$ cat config.mk
export PLATFORM = ihp-sg13g2
export DESIGN_NAME = sis_sched
export DESIGN_NICKNAME = d
export VERILOG_FILES = /design/src/rtl/sis_sched.sv
export SDC_FILE = /design/constraint.sdc
export NUM_CORES = 1
export LEC_CHECK = 0
export ABC_AREA = 1
export ABC_CLOCK_PERIOD_IN_PS = 1100
export BUFFER_PORTS_ARGS = -buffer_cell sg13g2_buf_2
export CAP_MARGIN = 20
export CORE_AREA = 18 18 341 344
export CTS_CLUSTER_DIAMETER = 120
export DETAILED_ROUTE_END_ITERATION = 16
export DIE_AREA = 0 0 359 362
export GPL_TIMING_DRIVEN = 0
export PLACE_DENSITY = 0.74
export SKIP_CTS_REPAIR_TIMING = 1
export SKIP_LAST_GASP = 1
export SLEW_MARGIN = 20
export SYNTH_ARGS = -nofsm -noshare
export SYNTH_HDL_FRONTEND = slang
export SYNTH_SLANG_ARGS = --single-unit
$ cat constraint.sdc
create_clock -name clk -period 1.1 [get_ports clk]
set_input_delay 0.11 -clock clk [delete_from_list [all_inputs] [get_ports clk]]
set_output_delay 0.11 -clock clk [all_outputs]
set_load 0.1 [all_outputs]
$ cat src/rtl/sis_sched.sv
// rtl/sis_sched.sv - row scheduler feeding the transform input-selection datapath
module sis_sched #(
   parameter int WIDTH = 16,
   parameter int MAX_N = 32
) (
   input  logic                           clk,
   input  logic                           rst_n,
   input  logic                           cfg_valid,
   output logic                           cfg_ready,
   input  logic [1:0]                     cfg_type,
   input  logic [2:0]                     cfg_log2n,
   input  logic [5:0]                     cfg_rows,
   input  logic                           in_valid,
   output logic                           in_ready,
   input  logic signed [MAX_N*WIDTH-1:0]  in_row,
   output logic [1:0]                     sis_type,
   output logic signed [MAX_N*WIDTH-1:0]  sis_row,
   output logic                           out_valid,
   input  logic                           out_ready,
   output logic                           out_last,
   output logic [4:0]                     out_row_idx,
   output logic                           busy,
   output logic                           err_cfg
);

   typedef enum logic [1:0] {S_IDLE, S_RUN, S_DRAIN} state_t;

   state_t                  state_q, state_d;
   logic [1:0]              type_q, type_d;
   logic [31:0]             n_q, n_d;
   logic [5:0]              rows_q, rows_d;
   logic                    first_q, first_d;
   logic [4:0]              idx_q, idx_d;
   logic                    last_q, last_d;
   logic                    valid_q, valid_d;
   logic [MAX_N*WIDTH-1:0]  row_q, row_d;
   logic                    err_q, err_d;

   logic                    cfg_legal;
   logic                    accept;
   logic [4:0]              next_idx;
   logic                    next_is_last;

   assign cfg_ready   = (state_q == S_IDLE);
   assign in_ready    = (state_q == S_RUN) && (!valid_q || out_ready);
   assign busy        = (state_q != S_IDLE);
   assign sis_type    = type_q;
   assign sis_row     = row_q;
   assign out_valid   = valid_q;
   assign out_last    = last_q;
   assign out_row_idx = idx_q;
   assign err_cfg     = err_q;

   assign cfg_legal    = (cfg_type != 2'b11) && (cfg_log2n >= 3'd2) && (cfg_log2n <= 3'd5)
                         && (cfg_rows != 6'd0) && (cfg_rows <= 6'd32);
   assign accept       = in_valid && in_ready;
   // The first accepted row of a block gets index 0; later rows count up from there.
   assign next_idx     = first_q ? 5'd0 : idx_q + 5'd1;
   assign next_is_last = ({1'b0, next_idx} == rows_q - 6'd1);

   // Next-state and datapath update: config latch, row capture with lane masking, handshake.
   always_comb begin
      state_d = state_q;
      type_d  = type_q;
      n_d     = n_q;
      rows_d  = rows_q;
      first_d = first_q;
      idx_d   = idx_q;
      last_d  = last_q;
      valid_d = valid_q;
      row_d   = row_q;
      err_d   = 1'b0;
      case (state_q)
         S_IDLE: begin
            if (cfg_valid) begin
               if (cfg_legal) begin
                  type_d  = cfg_type;
                  n_d     = 32'd1 << cfg_log2n;
                  rows_d  = cfg_rows;
                  first_d = 1'b1;
                  idx_d   = 5'd0;
                  last_d  = 1'b0;
                  state_d = S_RUN;
               end else begin
                  err_d = 1'b1;
               end
            end
         end
         S_RUN: begin
            if (accept && next_is_last) state_d = S_DRAIN;
         end
         S_DRAIN: begin
            if (valid_q && out_ready && last_q) state_d = S_IDLE;
         end
         default: state_d = S_IDLE;
      endcase
      if (accept) begin
         valid_d = 1'b1;
         idx_d   = next_idx;
         last_d  = next_is_last;
         first_d = 1'b0;
         for (int i = 0; i < MAX_N; i++) begin
            row_d[i*WIDTH +: WIDTH] = ($unsigned(i) < n_q) ? in_row[i*WIDTH +: WIDTH] : '0;
         end
      end else if (out_ready) begin
         valid_d = 1'b0;
         last_d  = 1'b0;
      end
   end

   // FSM state register.
   always_ff @(posedge clk or negedge rst_n) begin
      if (!rst_n) state_q <= S_IDLE;
      else        state_q <= state_d;
   end

   // Block configuration, output row and handshake registers.
   always_ff @(posedge clk or negedge rst_n) begin
      if (!rst_n) begin
         type_q  <= 2'b00;
         n_q     <= 32'd0;
         rows_q  <= 6'd0;
         first_q <= 1'b0;
         idx_q   <= 5'd0;
         last_q  <= 1'b0;
         valid_q <= 1'b0;
         row_q   <= '0;
         err_q   <= 1'b0;
      end else begin
         type_q  <= type_d;
         n_q     <= n_d;
         rows_q  <= rows_d;
         first_q <= first_d;
         idx_q   <= idx_d;
         last_q  <= last_d;
         valid_q <= valid_d;
         row_q   <= row_d;
         err_q   <= err_d;
      end
   end

endmodule

$ cat ihp-sg13g2_excerpts/config.mk
# Excerpt of ihp-sg13g2/config.mk
# A value set with ?= is a default, which the design's own settings replace.
export DONT_USE_CELLS += \
sg13g2_lgcp_1 \
sg13g2_sighold \
sg13g2_slgcp_1 \
sg13g2_dfrbp_2
export IO_PLACER_V ?= Metal2
export IO_PLACER_H ?= Metal3
export MIN_ROUTING_LAYER    ?= Metal2
export MAX_ROUTING_LAYER    ?= Metal5
$ cat ihp-sg13g2_excerpts/tech.lef
# Excerpt of ihp-sg13g2/lef/sg13g2_tech.lef
LAYER Metal2
  TYPE ROUTING ;
  DIRECTION VERTICAL ;
  PITCH 0.48 ;
  WIDTH 0.20 ;
END Metal2
LAYER Metal3
  TYPE ROUTING ;
  DIRECTION HORIZONTAL ;
  PITCH 0.42 ;
  WIDTH 0.20 ;
END Metal3
LAYER Metal4
  TYPE ROUTING ;
  DIRECTION VERTICAL ;
  PITCH 0.48 ;
  WIDTH 0.20 ;
END Metal4
LAYER Metal5
  TYPE ROUTING ;
  DIRECTION HORIZONTAL ;
  PITCH 0.42 ;
  WIDTH 0.20 ;
END Metal5
# Excerpt of ihp-sg13g2/lef/sg13g2_stdcell.lef
SITE CoreSite
  CLASS CORE ;
  SIZE 0.48 BY 3.78 ;
END CoreSite
$ cat ihp-sg13g2_excerpts/setRC.tcl
# Excerpt of ihp-sg13g2/setRC.tcl
# Resistance in kohm and capacitance in pF, per um of wire. Final timing uses extracted values instead.
set_layer_rc -layer Metal2 -resistance 2.53519E-03 -capacitance 1.69121E-04
set_layer_rc -layer Metal3 -resistance 1.54329E-03 -capacitance 1.82832E-04
set_layer_rc -layer Metal4 -resistance 6.31424E-04 -capacitance 1.66454E-04
set_layer_rc -layer Metal5 -resistance 6.84051E-04 -capacitance 8.57431E-05
set_wire_rc -signal -resistance 2.07259E-03 -capacitance 1.73072E-04
set_wire_rc -clock -resistance 2.48603E-03 -capacitance 1.44812E-04
$ cat ihp-sg13g2_excerpts/cells.lib
/* Excerpt of the cell library that the flow read, with its values unchanged. It holds, for a
   selection of cell families, the type with the most instances after synthesis (run 1). Some cells
   of the worst setup path after synthesis (run 1) are included. Some of that path's arcs have their
   delay table, in full. Everything else is left out. */
/* ihp-sg13g2/lib/sg13g2_stdcell_typ_1p20V_25C.lib */
library (sg13g2_stdcell_typ_1p20V_25C) {
  delay_model : table_lookup;
  capacitive_load_unit (1,pf);
  leakage_power_unit : "1pW";
  time_unit : "1ns";
  voltage_unit : "1V";
  nom_temperature : 25;
  nom_voltage : 1.2;
  operating_conditions (sg13g2_stdcell_typ_1p20V_25C) {
    process : 1;
    temperature : 25;
    voltage : 1.2;
  }
  lu_table_template (TIMING_DELAY_7x7ds1) {
    variable_1 : input_net_transition;
    variable_2 : total_output_net_capacitance;
  }
  cell (sg13g2_dfrbpq_1) {
    area : 48.9888;
    cell_leakage_power : 510.516;
    pin (Q) {
      direction : "output";
      function : "IQ";
      timing () {
        related_pin : "CLK";
        timing_sense : non_unate;
        timing_type : rising_edge;
        cell_fall (TIMING_DELAY_7x7ds1) {
          index_1 ("0.0186, 0.0966, 0.174, 0.3294, 0.6408, 1.263, 2.5074");
          index_2 ("0.001, 0.0234, 0.039, 0.0648, 0.108, 0.18, 0.3");
          values ( \
            "0.154285, 0.209118, 0.243731, 0.300859, 0.396453, 0.555453, 0.820278", \
            "0.191894, 0.246853, 0.281603, 0.338701, 0.434144, 0.593605, 0.857955", \
            "0.217177, 0.272107, 0.306819, 0.363899, 0.459339, 0.618299, 0.883161", \
            "0.253708, 0.308658, 0.343414, 0.400468, 0.495945, 0.654813, 0.919667", \
            "0.304544, 0.359502, 0.394272, 0.451322, 0.546755, 0.705678, 0.97054", \
            "0.373717, 0.428682, 0.463415, 0.520528, 0.615938, 0.774976, 1.03977", \
            "0.460282, 0.51517, 0.549932, 0.607023, 0.702482, 0.861511, 1.12629" \
          );
        }
      }
    }
    pin (CLK) {
      direction : "input";
      capacitance : 0.00276968;
    }
    pin (D) {
      direction : "input";
      capacitance : 0.00141962;
    }
    pin (RESET_B) {
      direction : "input";
      capacitance : 0.00508666;
    }
    ff (IQ,IQN) {
      clear : "RESET_B'";
      clocked_on : "CLK";
      next_state : "D";
    }
  }
  cell (sg13g2_inv_1) {
    area : 5.4432;
    cell_leakage_power : 63.0032;
    pin (Y) {
      direction : "output";
      function : "!(A)";
    }
    pin (A) {
      direction : "input";
      capacitance : 0.00286745;
    }
  }
  cell (sg13g2_nand3_1) {
    area : 9.072;
    cell_leakage_power : 87.1848;
    pin (Y) {
      direction : "output";
      function : "!(A*B*C)";
    }
    pin (A) {
      direction : "input";
      capacitance : 0.00287977;
    }
    pin (B) {
      direction : "input";
      capacitance : 0.00300949;
    }
    pin (C) {
      direction : "input";
      capacitance : 0.00297917;
    }
  }
  cell (sg13g2_nor2b_1) {
    area : 9.072;
    pin (Y) {
      direction : "output";
      function : "!(A+!B_N)";
      timing () {
        related_pin : "A";
        timing_sense : negative_unate;
        timing_type : combinational;
        cell_rise (TIMING_DELAY_7x7ds1) {
          index_1 ("0.0186, 0.0966, 0.174, 0.3294, 0.6408, 1.263, 2.5074");
          index_2 ("0.001, 0.0234, 0.039, 0.0648, 0.108, 0.18, 0.3");
          values ( \
            "0.035322, 0.168088, 0.258256, 0.406608, 0.655046, 1.06863, 1.75833", \
            "0.0582541, 0.20336, 0.293643, 0.442558, 0.691437, 1.1055, 1.79641", \
            "0.0706163, 0.236802, 0.328509, 0.477004, 0.725775, 1.13966, 1.83025", \
            "0.0874777, 0.29499, 0.396034, 0.549591, 0.798989, 1.21307, 1.90281", \
            "0.110197, 0.382883, 0.507566, 0.682776, 0.945476, 1.363, 2.05223", \
            "0.139934, 0.503086, 0.664438, 0.88547, 1.19399, 1.64713, 2.34657", \
            "0.178388, 0.659803, 0.878622, 1.17002, 1.56731, 2.11396, 2.89765" \
          );
        }
      }
    }
    pin (A) {
      direction : "input";
      capacitance : 0.00292348;
    }
    pin (B_N) {
      direction : "input";
      capacitance : 0.00226593;
    }
  }
  cell (sg13g2_o21ai_1) {
    area : 9.072;
    cell_leakage_power : 126.64;
    pin (Y) {
      direction : "output";
      function : "!((A1+A2)*B1)";
    }
    pin (A1) {
      direction : "input";
      capacitance : 0.00337155;
    }
    pin (A2) {
      direction : "input";
      capacitance : 0.0033406;
    }
    pin (B1) {
      direction : "input";
      capacitance : 0.00320963;
    }
  }
}
Word-level counts from Yosys, hierarchy flattened
Cells that the tools add are included. Widths: inputs -> output; s select.

Equal/unequal tests: 8. Add/subtract/negate cells: 2. Reduce and logical (&&, ||, !) cells: 25. Shift operators: 1. Order comparisons: 35. Multiplexer cells: 56.

Operators by type and width (count): $lt 5x32->1 const A (16); $mux 16 (32); $lt 4x32->1 const A (8); $lt 3x32->1 const A (4); $lt 1x32->1 const A (2); $lt 2x32->1 const A (2); $shl 1x3->32 const A (1); $mux 5 (5); $mux 1 (14); $reduce_bool 2->1 (5); $logic_and 1x1->1 (9); $reduce_and 3->1 (3); $reduce_bool 3->1 (3); $mux 2 (4); $eq 5x6->1 (1); $le 6x6->1 const B (1); $ne 2x2->1 const B (3); $pmux 2 s3 (1); $reduce_bool 6->1 (1); $sub 6x1->6 const B (1); $add 5x1->5 const B (1); $ne 2x1->1 const B (2); $reduce_and 4->1 (1); $ge 3x2->1 const B (1); 6 further kinds (6).

Flip-flop bits (word level): 563. Word-level logic and storage cells: 137.

Logic depth before layout (Yosys ltp)
Gate-level depths: netlist (run 1).

Depth in word-level cells: 10. Gate-level depth with buffers: 13. Gate-level depth less buffers: 10.

Worst setup path before layout (run 1)
Ideal clock, no wire load.

Path kind: register to register. Start: register state_q[0]. End: register type_q[0], in the netlist sis_type[0]. Library setup time: 0.124 ns. Path buffers: 2. Setup slack: -1.026 ns. Data required time: 0.976 ns. Arrival time: 2.002 ns. Stages on the path, launching flop included: 8. Cell sequence: dfrbpq_1 > nor2_1 > inv_1 > nor2b_1 > nand2_1 > buf_2 > buf_4 > mux2_1.

Word-level cells in the longest chain between the ends: 2.

Ends and longest elaborated chain: start: declaration (RTL line 28) `state_t state_q, state_d;`; start signal: assignment (RTL line 114) `else state_q <= state_d;`; $logic_not 2->1; named net cfg_ready (RTL line 9) `output logic cfg_ready,`; $reduce_and 3->1 (no source line); end signal: assignment (RTL line 130) `type_q <= type_d;`; end: declaration (RTL line 29) `logic [1:0] type_q, type_d;`.

The timed path passes the listed nets, and every way through them passes these cells. A chain may end at the register's enable or synchronous reset.

Worst setup path in the final report (run 1)
Start: register n_q[6]. End: register row_q[330], in the netlist sis_row[330].

Word-level cells in the longest chain between the ends: 2.

Ends and longest elaborated chain: start: declaration (RTL line 30) `logic [31:0] n_q, n_d;`; start signal: assignment (RTL line 131) `n_q <= n_d;`; $lt 5x32->1 (RTL line 103) `row_d[i*WIDTH +: WIDTH] = ($unsigned(i) < n_q) ? in_row[i*WIDTH +: WIDTH] : '0;`; $mux 16 (RTL line 103); end signal: assignment (RTL line 137) `row_q <= row_d;`; end: declaration (RTL line 36) `logic [MAX_N*WIDTH-1:0] row_q, row_d;`.

No other way between the ends.

The excerpt's cells in the synthesized netlist (run 1)
Cells by type: inv_1 (count 546, area 2972.0 um^2); dfrbpq_1 (count 539, area 26405.0 um^2); nand3_1 (count 531, area 4817.2 um^2); o21ai_1 (count 527, area 4780.9 um^2); nor2b_1 (count 9, area 81.6 um^2); types not in the excerpt (24) (count 315, area 4664.8 um^2); all cells (count 2467, area 43721.6 um^2).

Slew, load and delay along the worst setup path after synthesis (run 1)
Ideal clock, no wire load.

Path kind: register to register. Clock arrival at the launching flip-flop: 0.0000 ns.

Arcs: dfrbpq_1 (pins CLK to Q, transitions rise to fall, input transition 0.0000 ns, load 0.0081 pF, arc delay 0.1627 ns); nor2_1 (pins A to Y, transitions fall to rise, input transition 0.0349 ns, load 0.1029 pF, arc delay 0.6366 ns); inv_1 (pins A to Y, transitions rise to fall, input transition 0.8457 ns, load 0.1028 pF, arc delay 0.6513 ns); nor2b_1 (pins A to Y, transitions fall to rise, input transition 0.4854 ns, load 0.0054 pF, arc delay 0.1460 ns); nand2_1 (pins B to Y, transitions rise to fall, input transition 0.1314 ns, load 0.0026 pF, arc delay 0.0740 ns); buf_2 (pins A to X, transitions fall to fall, input transition 0.0407 ns, load 0.0253 pF, arc delay 0.1042 ns); buf_4 (pins A to X, transitions fall to fall, input transition 0.0514 ns, load 0.0332 pF, arc delay 0.1006 ns); mux2_1 (pins S to X, transitions fall to rise, input transition 0.0407 ns, load 0.0014 pF, arc delay 0.1263 ns).

Arrival time: 2.0018 ns. Data required time: 0.9762 ns. Setup slack: -1.0256 ns.

==> summary.txt, run 1 <==
Timing
  • Setup WS post-layout: -0.543 ns
  • Hold Fails Final Rpt: 0
  • FMAX: 609 MHz
  • Slew of the pin with the lowest slew margin: 0.383 ns
  • Tcrit/Tclk final: 149%
  • Rel. slew slack: 84.7%
  • Max-fanout violation count: 1
  • Setup Skew: 0.0271 ns
  • RSZ-0062 raised after global routing: true
  • Pins over their slew limit: 0
  • Final setup viols: 791
  • Post-route minimum period: 1.64 ns

Critical path
  • R2R Path Start: n_q[6]
  • Worst EP required: 1.29 ns
  • Worst Setup SP: n_q[6]
  • Worst Setup Start Kind: flip-flop
  • Worst R2R Path Depth: 14
  • CP cell instances: nor3_2, buf_8, inv_16, buf_16, nor2_2, buf_8, buf_16, buf_16, a21oi_2, buf_2, buf_4, buf_1, nand3_1, o21ai_1
  • WS Path Type: reg -> reg
  • R2r setup slk: -0.54 ns
  • CP Capture Type: flip-flop
  • Reg2reg end: sis_row[330]
  • Crit path to: sis_row[330]
  • Slowest-stage cell, CP: dfrbpq_1
  • Most common cell on crit path: buf_16
  • Crit path DAT: 1.83 ns
  • Max stage delay on crit path: 0.19 ns
  • Worst-path fanout max: 8

Pwr
  • Pint: 64.9 mW
  • Net switching power: 40.9 mW
  • Sw Ratio: 38.7%
  • Combinational power share: 47.1%
  • Sequential share of power: 34.2%
  • LEAKAGE: 2910 nW
  • Pwr per Cell Area: 1410 nW/um^2
  • Clk network pwr share: 18.7%
  • Maximum vdd drop: 0.0265 V

Status
  • Result of the run: complete, but fails checks
  • Failing checks: max-fanout violations, negative setup slack

Cells and area
  • Nets: 5059
  • Post-route cell area: 75300 um^2
  • Diode count: 0
  • Area delta synth->final: 72.1%
  • Cell Count, Final, Fillers Out: 4543
  • Share of layout cells above drive strength 1: 35.2%

Synthesis
  • Area leader, netlist: dfrbpq_1
  • Count leader, synth: inv_1
  • Distinct cells, synth: 29
  • Yosys reg bits: 539
  • Prevailing post-synth register cell: dfrbpq_1
  • Synthesized area per cell: 17.7 um^2
  • Yosys top cell area share: 60.4%
  • Syn Inst Count: 2467
  • Area contributors post-synth: dfrbpq_1 60%, nand3_1 11%, o21ai_1 11%
  • YS warnings: 1
  • Mapped Nets: 2995
  • Sequential-to-total area share from yosys stat: 60.4%
  • Synthesized area: 43700 um^2
  • Most instantiated cells after synthesis: 546 x inv_1, 539 x dfrbpq_1, 531 x nand3_1

Drt
  • Total number of vias: 30300
  • Post-DRT Antenna Nets: 0
  • Metal3 routed WL: 88200 um
  • DRT Wirelength: 203000 um
  • Metal4 WL: 26900 um
  • Via density: 6.67
  • 1st-iter DRT viols: 3256
  • Avg WL per Cell: 44.8 um
  • Wl on Metal2: 85200 um
  • DRC: 0
  • Drt pass-1 iters: 5

Global route
  • Vias in the first global route: 23000
  • Largest net degree at the start of global routing: 17
  • Global-route wire length before repair: 207000 um
  • GR Util All Layers: 14.8%
  • Initial antenna violation count: 0
  • Gr ovfl total: 0

Floorplan
  • N_taps: 0
  • Die height: 362 um
  • Row count: 86
  • DIE WIDTH: 359 um
  • Starting Density: 41.7%
  • Core ar.: 105000 um^2
  • Die ar.: 130000 um^2
  • IO Pins: 1053

Clock tree
  • Htree depth: 4
  • Worst-skew pair later-pin latency: 0.35 ns
  • Clk root buf: buf_16
  • CTS clk-pin slew, worst paths: 0.03 ns
  • CTS Buf Count: 86
  • Clk sinks: 539
  • CTS Buffer Depth: 3
  • TritonCTS clock tree: built

Placement
  • Gp weighted congestion: 0.661
  • Placement Cell Area: 55700 um^2
  • Post-DP HPWL: 131000 um
  • IO Port Bufs: 1051
  • Placed insts: 3762

Hold path
  • Hold Crit Class: in -> reg

Job
  • Max-cap violations: 0
final cells by class:
cell class                      count  area [um^2]
Buffer                            182         4990
Clock buffer                       99         4490
Clock inverter                      1         5.44
Fill cell                        3625        29600
Inverter                          553         3150
Multi-Input combinational cell   1186        10900
Sequential cell                   539        26400
Timing Repair Buffer             1983        25300
layout by cell type (no fill, tap or decap), drive strengths merged:
| cell | netlist | layout |
|---|---|---|
| a21oi | 18 | 18 |
| a22oi | 1 | 1 |
| and3 | 1 | 1 |
| buf | 189 | 1743 |
| dfrbpq | 539 | 539 |
| dlygate4sd3 | 0 | 521 |
| inv | 553 | 554 |
| mux2 | 3 | 3 |
| nand2 | 55 | 55 |
| nand2b | 5 | 5 |
| nand3 | 531 | 531 |
| nand3b | 2 | 2 |
| nand4 | 2 | 2 |
| nor2 | 24 | 24 |
| nor2b | 9 | 9 |
| nor3 | 3 | 3 |
| o21ai | 527 | 527 |
| xnor2 | 4 | 4 |
| xor2 | 1 | 1 |
kinds of logic after synthesis:
group                  count (synthesis)  share of synthesized area (%)
XOR/XNOR                               5                          0.166
buffers and inverters                742                           15.0
multiplexers                           3                          0.124
AO/OA/AOI/OAI                        546                           11.3
AND/OR/NAND/NOR                      632                           13.0
flip-flops                           539                           60.4
registers in the layout, summed over array words and instances, names as in the netlist:
register	cells
sis_row	512
n_q	8
rows_q	6
out_row_idx	5
sis_type	2
state_q	2
err_cfg	1
first_q	1
out_last	1
out_valid	1
per-layer routing:
layer   track usage (%)  share of wire [%]  up-vias
Metal4             1.05                 13      304
Metal5                0                1.5        -
Metal1                -                  -    12600
Metal3             26.6                 43     2974
Metal2             32.1                 42    14500
power groups by stage:
stage / clock network, mW / registers, mW / logic, mW
floorplan: 0 / 52.1 / 10.8
global placement: 0 / 36.2 / 36.1
detailed placement: 0 / 35.7 / 37.6
CTS: 19.3 / 35.6 / 37.7
global route: 20.3 / 36.4 / 51.0
finish: 19.8 / 36.2 / 49.8
worst max-delay path, delay by kind of cell, from the launching register on:
family / cells / cell delay, ns
AO/OA/AOI/OAI: 2 / 0.17
buffers and inverters: 9 / 0.92
flip-flops: 1 / 0.19
AND/OR/NAND/NOR: 3 / 0.22
how the worst min path moves through the flow:
| stage | startpoint | to | slack (ns) | cells after the start |
|---|---|---|---|---|
| 2_1_floorplan | rst_n | err_cfg | 0.21 | 0 |
| 4_1_cts | in_row[172] | sis_row[172] | -0.14 | 3 |
| 3_3_place_gp | n_q[6] | n_q[6] | 0.27 | 1 |
| 6_report | cfg_log2n[2] | n_q[5] | 0.02 | 3 |
| 3_5_place_dp | n_q[7] | n_q[7] | 0.28 | 1 |
| 5_1_grt | out_ready | out_valid | -0.05 | 4 |
metrics by stage:
step                util, %   TNS, ns  setup slack (ns)  power, mW  hold WS, ns
finish                 71.8   -189.15            -0.543        106       0.0164
CTS                    57.4   -479.46             -1.43       92.6       -0.145
global placement       51.4  -3149.48             -6.07       72.3        0.274
detailed placement     53.1   -621.47             -1.43       73.3        0.278
global route           71.8   -215.55            -0.568        108      -0.0476
floorplan                 -   -218.91            -0.418       62.9        0.207
Note: power is estimated with default switching activity, not from simulation.
==> inputs of run 2 (changes only) <==
- CORE_AREA: 18 18 341 344 -> 20 20 343 346
- DIE_AREA: 0 0 359 362 -> 0 0 363 366
==> run 2 against run 1 <==
Register-to-register slack better by 0.06 ns. Combinational power is essentially flat. Count of clock-buffer cells in the layout fell by 1. The run still ends with max-fanout violations, negative setup slack unresolved. Power shrank 0.39%. Global-route usage shrank 0.11 points. Non-clock buffer count is 22 higher. Critical path depth shrank 7. Critical endpoint is now sis_row[198]. Cell count grew 0.48%.
==> summary.txt, run 2 (same netlist as run 1, synthesis figures left out) <==
Global route
  • Global-route wire length before repair: 211000 um (+1.6%)
  • Gr ovfl total: 0 (unchanged)
  • Largest net degree at the start of global routing: 17 (unchanged)
  • Initial antenna violation count: 2 (+2)
  • Vias in the first global route: 23300 (+1.4%)
  • GR Util All Layers: 14.7% (-0.11 points)

Drt
  • DRT Wirelength: 208000 um (+2.2%)
  • DRC: 0 (unchanged)
  • Total number of vias: 30800 (+1.6%)
  • 1st-iter DRT viols: 3297 (+1.3%)
  • Metal3 routed WL: 83700 um (-5.1%)
  • Via density: 6.75 (+1.1%)
  • DR top layer: Metal5
  • Wl on Metal2: 96100 um (+13%)
  • Avg WL per Cell: 45.5 um (+1.7%)
  • Metal4 WL: 26500 um (-1.5%)
  • Drt pass-1 iters: 5 (unchanged)
  • Post-DRT Antenna Nets: 0 (unchanged)

Critical path
  • Crit path DAT: 1.73 ns (-0.10 ns)
  • R2R Path Start: n_q[6]
  • WS Path Type: in -> async
  • Worst R2R Path Depth: 14 (unchanged)
  • Reg2reg end: sis_row[11]
  • Worst-path fanout max: 8 (unchanged)
  • CP Capture Type: asynchronous set/reset pin
  • Worst EP required: 1.24 ns (-0.05 ns)
  • R2r setup slk: -0.48 ns (+0.06 ns)
  • Worst Setup Start Kind: input pin

Timing
  • Post-route minimum period: 1.59 ns (-0.0500 ns)
  • Setup_tns: -219.65 ns (-30.49 ns)
  • RSZ-0062 raised after global routing: true
  • Pins over their slew limit: 0 (unchanged)
  • FMAX: 628 MHz (+3.1%)
  • Tcrit/Tclk final: 145% (-4.5 points)
  • Rel. slew slack: 87.0% (+2.2 points)
  • Setup WS post-layout: -0.493 ns (+0.0500 ns)
  • Final setup viols: 884 (+12%)
  • Hold Fails Final Rpt: 0 (unchanged)
  • Slew of the pin with the lowest slew margin: 0.326 ns (-0.0562 ns)
  • Max-fanout violation count: 1 (unchanged)
  • Setup Skew: 0.0227 ns (-0.00443 ns)

Placement
  • Placement Cell Area: 55700 um^2 (about the same)
  • IO Port Bufs: 1051 (unchanged)
  • Gp weighted congestion: 0.666 (+0.83%)
  • Pre-CTS WS: -1.40 ns (+0.0387 ns)
  • Post-DP HPWL: 131000 um (+0.13%)

Status
  • Failing checks: max-fanout violations, negative setup slack
  • Result of the run: complete, but fails checks

Cells and area
  • # fillers: 3561 (-1.8%)
  • Post-route cell area: 75100 um^2 (-0.16%)
  • Most common cell after layout, fill and taps aside: buf_2
  • Nets: 5080 (+0.42%)
  • Diode count: 0 (unchanged)
  • Max reg flops: 512 (unchanged)
  • Area delta synth->final: 71.8%
  • Most frequent cells in the layout: 1105 x buf_2, 540 x inv_1, 532 x dfrbpq_1, 531 x nand3_1, 527 x o21ai_1
  • Share of layout cells above drive strength 1: 35.0% (-0.17 points)

Pwr
  • Pint: 64.4 mW (-0.83%)
  • LEAKAGE: 2830 nW (-2.7%)
  • Net switching power: 41.0 mW (+0.31%)
  • Sequential share of power: 34.3% (about the same)
  • Sw Ratio: 38.9% (+0.27 points)
  • Maximum vdd drop: 0.0300 V (+13%)
  • Pwr per Cell Area: 1400 nW/um^2 (-0.23%)
  • Clk network pwr share: 18.7% (about the same)
  • Combinational power share: 47.1% (about the same)

Hold path
  • Hold Crit Class: in -> reg
  • Hold path endpoint: state_q[1]
  • Hold path startpoint: out_ready
  • Hold path depth: 4 (+1)

Clock tree
  • CTS Buffer Depth: 3 (unchanged)
  • Clk root buf: buf_16
  • TritonCTS clock tree: built
  • Htree depth: 4 (unchanged)
  • Clk sinks: 539 (unchanged)
  • Worst-skew pair later-pin latency: 0.35 ns (about the same)
  • CTS Buf Count: 85 (-1.2%)
  • CTS clk-pin slew, worst paths: 0.03 ns (about the same)

Floorplan
  • Die ar.: 133000 um^2 (+2.2%)
  • N_taps: 0 (unchanged)
  • Core ar.: 104000 um^2 (-1.2%)
  • Die height: 366 um (+1.1%)
  • Row count: 85 (-1.2%)
  • Starting Density: 42.2% (+0.49 points)
  • DIE WIDTH: 363 um (+1.1%)
  • IO Pins: 1053 (unchanged)

Job
  • Max-cap violations: 0 (unchanged)
## run 2: cell count changes in the layout (fill, tap and decap cells not counted), moves of 3 or more
| cell | before | now |
|---|---|---|
| buf_8 | 169 | 172 |
| buf_16 | 227 | 215 |
| buf_4 | 31 | 35 |
| dlygate4sd3_1 | 521 | 526 |
| buf_1 | 213 | 232 |
## run 2: stage by stage
step                      hold WS, ns  total power, mW  utilization, %  cells
after global routing           0.0234              107            72.5   4565
after detailed placement        0.277             73.4            53.7   3764
final                          0.0661              105            72.5   4565
after floorplan                 0.207             62.9               -   2467
after CTS                      -0.185             92.5            58.0   3864
after global placement          0.274             72.3            52.0   3518
## run 2: worst max-delay path, cell delays in order
cell and delay, ns:
buf_2 0.06, buf_1 0.26, buf_1 0.33, buf_1 0.23, buf_1 0.18, buf_1 0.25
buf_1 0.30
## run 2: metal layers
layer	up-vias	track usage (%)
Metal3	2999	24.6
Metal1	12600	-
Metal4	173	0.429
Metal2	15000	34.8
Metal5	-	0
## run 2: cell type report
| cell class | instances | area, um^2 | share of cell area (%) |
|---|---|---|---|
| sequential | 539 | 26400 | 35.2 |
| clock buffer | 98 | 4420 | 5.89 |
| buffer | 182 | 5010 | 6.67 |
| timing repair buffer | 2005 | 25200 | 33.5 |
| inverter | 553 | 3190 | 4.24 |
| clock inverter | 2 | 10.9 | 0.0145 |
| multi-input combinational | 1186 | 10900 | 14.5 |
## run 2: power by group through the flow
stage / registers (mW) / logic [mW] / clock network (mW)
final: 36.1 / 49.6 / 19.7
after CTS: 35.5 / 37.8 / 19.2
after detailed placement: 35.7 / 37.7 / 0
after global placement: 36.2 / 36.1 / 0
after floorplan: 52.1 / 10.8 / 0
after global routing: 36.3 / 50.9 / 20.2
## run 2: how the worst max path moves through the flow
stage,endpoint,start,depth (start not counted)
final,sis_row[198],rst_n,7
after global routing,sis_row[198],state_q[1],13
after CTS,sis_row[348],n_q[5],15
after detailed placement,sis_row[348],n_q[5],15
after global placement,sis_row[318],rst_n,1
after floorplan,sis_row[164],out_valid,9
